--- src/rtl/fifo_wr_arbiter_pkg.sv ---
// Shared types and width helpers for the async FIFO write-side arbiter.
// Imported by the round-robin picker and the arbiter top.
package fifo_arb_pkg;

  typedef enum logic {
    IDLE = 1'b0,
    LOCK = 1'b1
  } arb_state_t;

  localparam int DEF_WIDTH     = 8;
  localparam int DEF_N_REQ     = 4;
  localparam int DEF_MAX_BEATS = 16;

  // Index width for a requester number; never narrower than one bit.
  function automatic int owner_w(input int n);
    return (n > 1) ? $clog2(n) : 1;
  endfunction

  // Beat counter must be able to hold MAX_BEATS itself.
  function automatic int cnt_w(input int m);
    return $clog2(m + 1);
  endfunction

endpackage

--- src/rtl/fifo_wr_arbiter_rr_pick.sv ---
// Combinational round-robin picker: first set request bit at or above
// prio_ptr, wrapping modulo N_REQ.
module rr_pick
  import fifo_arb_pkg::*;
#(
  parameter int N_REQ = DEF_N_REQ,
  parameter int OW    = owner_w(N_REQ)
) (
  input  logic [N_REQ-1:0] req,
  input  logic [OW-1:0]    prio_ptr,
  output logic [OW-1:0]    winner,
  output logic             any_req
);

  logic found;
  int   idx;

  always_comb begin
    winner  = '0;
    any_req = |req;
    found   = 1'b0;
    idx     = 0;
    for (int i = 0; i < N_REQ; i++) begin
      idx = int'(prio_ptr) + i;
      if (idx >= N_REQ) idx = idx - N_REQ;
      if (!found && req[idx]) begin
        found  = 1'b1;
        winner = OW'(idx);
      end
    end
  end

endmodule

--- src/rtl/fifo_wr_arbiter.sv ---
// Round-robin write-port arbiter with packet locking and a beat-count
// watchdog, feeding the async FIFO write side in the w_clk domain.
module fifo_wr_arbiter
  import fifo_arb_pkg::*;
#(
  parameter int WIDTH     = DEF_WIDTH,
  parameter int N_REQ     = DEF_N_REQ,
  parameter int MAX_BEATS = DEF_MAX_BEATS
) (
  input  logic                     w_clk,
  input  logic                     rst_n,
  input  logic [N_REQ-1:0]         req,
  input  logic [N_REQ*WIDTH-1:0]   req_data,
  input  logic [N_REQ-1:0]         req_last,
  output logic [N_REQ-1:0]         ack,
  input  logic                     full,
  output logic                     wr_rq,
  output logic [WIDTH-1:0]         wdata,
  output logic [$clog2(N_REQ)-1:0] owner,
  output logic                     busy,
  output logic                     err_overrun
);

  localparam int OW = owner_w(N_REQ);
  localparam int CW = cnt_w(MAX_BEATS);
  localparam logic [CW-1:0] LAST_CNT = CW'(MAX_BEATS - 1);
  localparam logic [OW-1:0] TOP_IDX  = OW'(N_REQ - 1);

  // Handshake: a beat transfers in any cycle where ack[k] is high; ack[k]
  // only rises for the lock owner k, while it asserts req[k] and full is low.
  // wr_rq mirrors that transfer so the FIFO never sees a write while full.

  arb_state_t    state;
  logic [OW-1:0] prio_ptr;
  logic [CW-1:0] beat_cnt;
  logic [OW-1:0] winner;
  logic          any_req;
  logic          accept;
  logic [OW-1:0] next_ptr;

  rr_pick #(
    .N_REQ (N_REQ),
    .OW    (OW)
  ) u_pick (
    .req      (req),
    .prio_ptr (prio_ptr),
    .winner   (winner),
    .any_req  (any_req)
  );

  assign accept   = (state == LOCK) && req[owner] && !full;
  assign next_ptr = (owner == TOP_IDX) ? '0 : owner + 1'b1;
  assign wr_rq    = accept;
  assign busy     = (state == LOCK);

  always_comb begin
    ack   = '0;
    wdata = '0;
    if (accept) begin
      ack[owner] = 1'b1;
      wdata      = req_data[int'(owner)*WIDTH +: WIDTH];
    end
  end

  always_ff @(posedge w_clk or negedge rst_n) begin
    if (!rst_n) begin
      state       <= IDLE;
      owner       <= '0;
      prio_ptr    <= '0;
      beat_cnt    <= '0;
      err_overrun <= 1'b0;
    end else begin
      err_overrun <= 1'b0;
      case (state)
        IDLE: begin
          if (any_req) begin
            owner    <= winner;
            state    <= LOCK;
            beat_cnt <= '0;
          end
        end
        LOCK: begin
          if (accept) begin
            if (req_last[owner]) begin
              state    <= IDLE;
              prio_ptr <= next_ptr;
              beat_cnt <= '0;
            end else if (beat_cnt == LAST_CNT) begin
              // Packet ran past the watchdog limit: force the port free.
              state       <= IDLE;
              prio_ptr    <= next_ptr;
              beat_cnt    <= '0;
              err_overrun <= 1'b1;
            end else begin
              beat_cnt <= beat_cnt + 1'b1;
            end
          end
        end
        default: state <= IDLE;
      endcase
    end
  end

endmodule

--- config.mk ---
export PLATFORM = ihp-sg13g2
export DESIGN_NAME = fifo_wr_arbiter
export DESIGN_NICKNAME = d
export VERILOG_FILES = /design/src/rtl/fifo_wr_arbiter_pkg.sv /design/src/rtl/fifo_wr_arbiter_rr_pick.sv /design/src/rtl/fifo_wr_arbiter.sv
export SDC_FILE = /design/constraint.sdc
export NUM_CORES = 1
export LEC_CHECK = 0
export BUFFER_PORTS_ARGS = -buffer_cell sg13g2_buf_2
export CORE_UTILIZATION = 43
export CTS_CLUSTER_DIAMETER = 50
export DETAILED_ROUTE_END_ITERATION = 12
export PLACE_DENSITY_LB_ADDON = 0.05
export SYNTH_ARGS = -nofsm -noshare
export SYNTH_HDL_FRONTEND = slang
export SYNTH_SLANG_ARGS = --single-unit
--- constraint.sdc ---
create_clock -name w_clk -period 1 [get_ports w_clk]
set_input_delay 0.05 -clock w_clk [delete_from_list [all_inputs] [get_ports w_clk]]
set_output_delay 0.05 -clock w_clk [all_outputs]
set_load 0.1 [all_outputs]
==> results of run 1 <==
-- layer usage --
layer   up-vias  share of wire (%)  global-route usage (%)
Metal5        -                  0                       0
Metal4        0                5.6                       0
Metal3       77                 38                    10.9
Metal2      543                 57                    21.2
Metal1      601                  -                       -
-- state kept, by name, summed over array words and instances, names as in the netlist --
signal and flops:
beat_cnt 5, busy 1, err_overrun 1, owner 2
prio_ptr 2
-- synthesized netlist by cell type (2+ instances only) --
| master | number | area [sq um] |
|---|---|---|
| nand3_1 | 6 | 54.4 |
| or3_1 | 3 | 38.1 |
| nor2_1 | 7 | 50.8 |
| o21ai_1 | 2 | 18.1 |
| nand2b_1 | 7 | 63.5 |
| a221oi_1 | 5 | 72.6 |
| nand2_1 | 5 | 36.3 |
| and2_1 | 10 | 90.7 |
| dfrbpq_1 | 11 | 539 |
| and3_1 | 4 | 50.8 |
| nor4_1 | 5 | 54.4 |
| a21oi_1 | 4 | 36.3 |
| mux4_1 | 9 | 343 |
| inv_1 | 8 | 43.5 |
| mux2_1 | 7 | 127 |
| buf_2 | 2 | 18.1 |
| nor2b_1 | 2 | 18.1 |
-- metrics by stage --
step	area [sq um]	instances
after CTS	3110	197
after floorplan	1830	107
final	3190	201
after global routing	3190	201
after global placement	2950	183
after detailed placement	2950	183
-- area by class of cell --
cell class / instances / area (sq um) / area share [%]
sequential: 11 / 544 / 17.1
inverter: 8 / 43.5 / 1.36
timing repair buffer: 95 / 1360 / 42.7
multi-input combinational: 83 / 1210 / 37.9
clock buffer: 3 / 27.2 / 0.853
clock inverter: 1 / 5.44 / 0.171
-- kinds of logic after synthesis --
logic type	synth area share [%]
DFF	29.9
buffers and inverters	7.16
muxes	26.1
AOI/OAI and AO/OA	7.66
and+or+nand+nor	28.3
xor gates and xnor gates	0.806
-- timing repair --
item                                    4_1_cts  5_1_grt
pin swaps                                    11        7
cloned                                        0        0
setup buffers                                11        6
gates resized for setup                       9       12
endpoints found under the setup margin       20       23
endpoints found under the hold margin         0        0
-- final timing paths --
| path | startpoint | end | slack (ns) |
|---|---|---|---|
| worst min register to register | beat_cnt[4] | beat_cnt[4] | 0.30 |
| max in group asynchronous | rst_n | err_overrun | 0.64 |
| worst max-delay path | busy | wdata[2] | -0.18 |
| min in group w_clk | req[0] | owner[0] | 0.16 |
| worst max register to register | busy | beat_cnt[3] | -0.17 |
| worst min-delay path | rst_n | beat_cnt[0] | 0.09 |
-- worst max-delay path, delay by kind of cell (launching register included) --
kind          cells  cell delay (ns)
buf+inv           3             0.31
simple gates      4             0.45
flops             1             0.20
-- cells in the final DEF (no fill, tap or decap), types with 3 or more instances in the layout --
| cell | instances |
|---|---|
| nand3_1 | 6 |
| nand2_1 | 4 |
| nand2b_1 | 7 |
| mux4_1 | 9 |
| or3_1 | 3 |
| nor4_2 | 3 |
| buf_16 | 13 |
| buf_8 | 4 |
| nor2_1 | 4 |
| dfrbpq_2 | 3 |
| mux2_1 | 7 |
| buf_1 | 19 |
| a221oi_1 | 5 |
| inv_1 | 9 |
| nor2_2 | 3 |
| dfrbpq_1 | 8 |
| buf_2 | 61 |
| and2_2 | 10 |
-- power groups by stage --
stage / logic (W) / clock network [W] / registers, W
final: 0.00294 / 0.000150 / 0.000927
after global routing: 0.00306 / 0.000171 / 0.000942
after CTS: 0.00281 / 0.000153 / 0.000923
after detailed placement: 0.00266 / 0 / 0.000937
after global placement: 0.00263 / 0 / 0.000928
after floorplan: 0.00153 / 0 / 0.00112
==> impl_metrics.yaml, run 1 <==
worst_setup_path:
  end_kind: "output pin"
  crit_fanout: 4
  cp_data_required_time_ns: 0.95
  r2r_cells: 6
  path_cells: "nor2b_2 > nand3_1 > buf_2 > nand2_2 > buf_2 > and2_2 > buf_16"
  max_stage_delay_ns: 0.20
  arrival_ns: 1.13
  start_kind: "register"
  cpMaxStageDelayCell: "dfrbpq_2"
  critical_path.most_common_cell: "buf_2"
  path_class: "register to output pin"
die:
  die_area_sq_um: 9940
  coreArea_sq_um: 3890
  tap_cells: 0
  io-pin-count: 60
  start_util_pct: 46.3
  rows: 16
  die_h_microns: 99.7
  die_w_microns: 99.7
global_routing:
  antenna_found_initial: 0
  grt_usage_pct: 7.71
  grt_pass1_vias: 1208
  grt_max_degree: 9
  grt_overflow_total: 0
  grt_pass1_wl_microns: 8130
synthesis:
  yosysSeqAreaShare_pct: 29.9
  synthCells: 107
  netlist_area_sq_um: 1800
  synth_ff_type: "dfrbpq_1"
  ys_ff_latch: 11
  ys_types: 27
  yosysWarnings: 1
  syn_avg_cell_area_sq_um: 16.8
  synth_nets: 150
clock_tree:
  ctsHoldBuffers: 0
  cts_tree: "built"
  cts_sinks: 11
  root_buffer: "buf_2"
  clk_path_buf_depth: 2
  clock_latency_ns: 0.16
  clkTransAtPathRegs_ns: 0.07
  htree_levels: 1
  cts_buffers: 3
sta:
  rsz0062_at_grt: "yes"
  tightest_slew_ns: 0.352
  tns_ns: -2.91
  setup_violations: 22
  drv_fanout: 0
  hold_viol_final: 0
  clock_skew_ns: 0.00646
  post-route-period-util_pct: 118
  min_period_ns: 1.18
  max_slew_margin_pct: 86.0
  whs_ns: 0.0939
  layout_setup_ws_ns: -0.176
  drv_slew: 0
  max_freq_mhz: 850
detailed_routing:
  first_iter_violations: 159
  drt.antenna.violating_nets: 0
  dr.pass1.iters: 4
  wire_per_inst_microns: 28.6
  wl_metal2_microns: 3260
  metal3WireLength_microns: 2160
  wl_metal4_microns: 320
  via_per_inst: 6.07
  vias: 1221
  wl_microns: 5740
  drc_errors: 0
placement:
  dp.final_hpwl_microns: 4460
  post-place-ws_ns: -0.0674
  place_congestion: 0.578
  io_buffers: 59
status:
  violations: "setup timing"
  status: "finished, violations left"
power:
  pwr-share-comb_pct: 73.2
  p_total_w: 0.00402
  pwr-share-seq_pct: 23.1
  p_leak_nw: 83.2
  p_switching_w: 0.00164
  switching_share_pct: 40.7
  clkPwrFrac_pct: 3.7
  powerDensity_nw_per_um2: 1260
  power.internal_w: 0.00238
  vdd.ir_drop.worst_v: 0.0165
cells_and_area:
  nNetsFinal: 245
  area_growth_pct: 77.3
  n_fill_cell: 147
  drive_gt1_share_pct: 52.2
  post-route-util_pct: 82.0
  antenna_cells: 0
job:
  max_cap_viol_count: 0
hold_path:
  holdCritPathClass: "input pin to async pin"
Power figures use the tool's default switching activity.
==> inputs of run 2 (changes only) <==
Settings changed: CTS_CLUSTER_DIAMETER 50 to default.
Clock period 1 ns to 0.9 ns, I/O delays scaled along.
==> impl_metrics.yaml, run 2 (same netlist as run 1, synthesis figures left out) <==
status:
  status: "finished, violations left"
  violations: "setup timing"
die:
  die_h_microns: 99.7
  die_w_microns: 99.7
  die_area_sq_um: 9940
  tap_cells: 0
  start_util_pct: 46.3
  coreArea_sq_um: 3890
  io-pin-count: 60
  rows: 16
global_routing:
  metal4_usage_pct: 0.601
  antenna_found_initial: 0
  grt_max_degree: 9
  grt_overflow_total: 0
  globalRoutemetal2Util_pct: 21.8
  metal3_usage_pct: 11.6
  grt_pass1_vias: 1249
  grt_usage_pct: 8.17
  top_usage_layer: "Metal2"
  grt_pass1_wl_microns: 8710
sta:
  post-route-period-util_pct: 132
  hold_viol_final: 0
  max_slew_margin_pct: 86.6
  whs_ns: 0.0895
  drv_fanout: 0
  layout_setup_ws_ns: -0.289
  min_period_ns: 1.19
  rsz0062_at_grt: "yes"
  max_freq_mhz: 841
  clock_skew_ns: 0.00988
  drv_slew: 0
  tightest_slew_ns: 0.335
  setup_violations: 22
detailed_routing:
  dr.pass1.iters: 4
  vias: 1340
  wire_per_inst_microns: 30.8
  via_per_inst: 6.38
  drt.antenna.violating_nets: 0
  drc_errors: 0
  wl_microns: 6460
  first_iter_violations: 148
placement:
  dp.final_hpwl_microns: 4520
  place_congestion: 0.579
  io_buffers: 59
cells_and_area:
  antenna_cells: 0
  reg_top3: "beat_cnt: 5 flops, owner: 2 flops, prio_ptr: 2 flops"
  nNetsFinal: 254
  post-route-util_pct: 86.9
  final_common_cell: "buf_2"
  final_cell_mix: "buf_2, buf_1, buf_16, and2_2"
  n_fill_cell: 114
  area_growth_pct: 87.8
  largest_reg_flops: 5
  drive_gt1_share_pct: 48.6
  largest-register: "beat_cnt"
worst_setup_path:
  start_kind: "register"
  r2r_cells: 6
  crit_fanout: 6
  arrival_ns: 1.14
  cp_data_required_time_ns: 0.85
  cpMaxStageDelayCell: "mux4_1"
  path_class: "register to output pin"
  path_cells: "buf_2 > buf_8 > buf_2 > mux4_1 > and2_2 > buf_16"
  critical_path.most_common_cell: "buf_2"
  end_kind: "output pin"
  max_stage_delay_ns: 0.26
clock_tree:
  cts_tree: "built"
  cts_sinks: 11
  root_buffer: "buf_2"
  clkTransAtPathRegs_ns: 0.08
  clk_path_buf_depth: 2
  htree_levels: 1
  cts_buffers: 3
  clock_latency_ns: 0.17
hold_path:
  holdCritPathClass: "input pin to async pin"
power:
  powerDensity_nw_per_um2: 1410
  vdd.ir_drop.worst_v: 0.0104
  p_leak_nw: 81.7
job:
  max_cap_viol_count: 0
run 2: worst paths after layout:
kind / to / slack [ns] / from
min in group w_clk: owner[0] / 0.16 / req[0]
setup reg to reg: prio_ptr[0] / -0.24 / owner[1]
hold reg to reg: beat_cnt[4] / 0.28 / beat_cnt[4]
setup / recovery: wdata[6] / -0.29 / owner[1]
max in group asynchronous: prio_ptr[0] / 0.54 / rst_n
hold / removal: beat_cnt[0] / 0.09 / rst_n
run 2: power breakdown:
group	internal [W]	total, W	switching [W]
clock network	0.0000703	0.000181	0.000110
registers	0.000911	0.00102	0.000108
logic	0.00188	0.00356	0.00169
run 2: per-layer routing:
| layer | up-vias | wire length [microns] |
|---|---|---|
| Metal1 | 621 | - |
| Metal2 | 633 | 3480 |
| Metal3 | 84 | 2470 |
| Metal4 | 2 | 513 |
| Metal5 | - | 1 |
run 2: final cells by class:
class | instances | area, sq um | share of cell area, %
Timing Repair Buffer | 104 | 1550 | 45.8
Multi-Input combinational cell | 83 | 1210 | 35.8
Sequential cell | 11 | 544 | 16.1
Inverter | 8 | 43.5 | 1.29
Clock buffer | 3 | 27.2 | 0.805
Clock inverter | 1 | 5.44 | 0.161
run 2: critical path: cells and delay by family, from the launching register on:
family        cells  cell delay, ns
buf+inv           4            0.38
mux               1            0.26
flops             1            0.22
simple gates      1            0.12
run 2: through the flow:
step / power (W) / instance area, sq um / cells / TNS (ns) / setup WS, ns
2_1_floorplan: 0.00295 / 1830 / 107 / -6.47 / -0.492
3_3_place_gp: 0.00408 / 3060 / 191 / -1.28 / -0.108
3_5_place_dp: 0.00413 / 3060 / 191 / -1.86 / -0.148
4_1_cts: 0.00445 / 3260 / 204 / -3.75 / -0.243
5_1_grt: 0.00493 / 3380 / 210 / -6.33 / -0.372
6_report: 0.00476 / 3380 / 210 / -4.92 / -0.289
run 2: timing repair:
item / in CTS / in global routing
endpoints found under the setup margin: 24 / 25
pin swaps: 10 / 10
hold buffers: 0 / 0
setup buffers: 11 / 7
resized for setup: 15 / 6
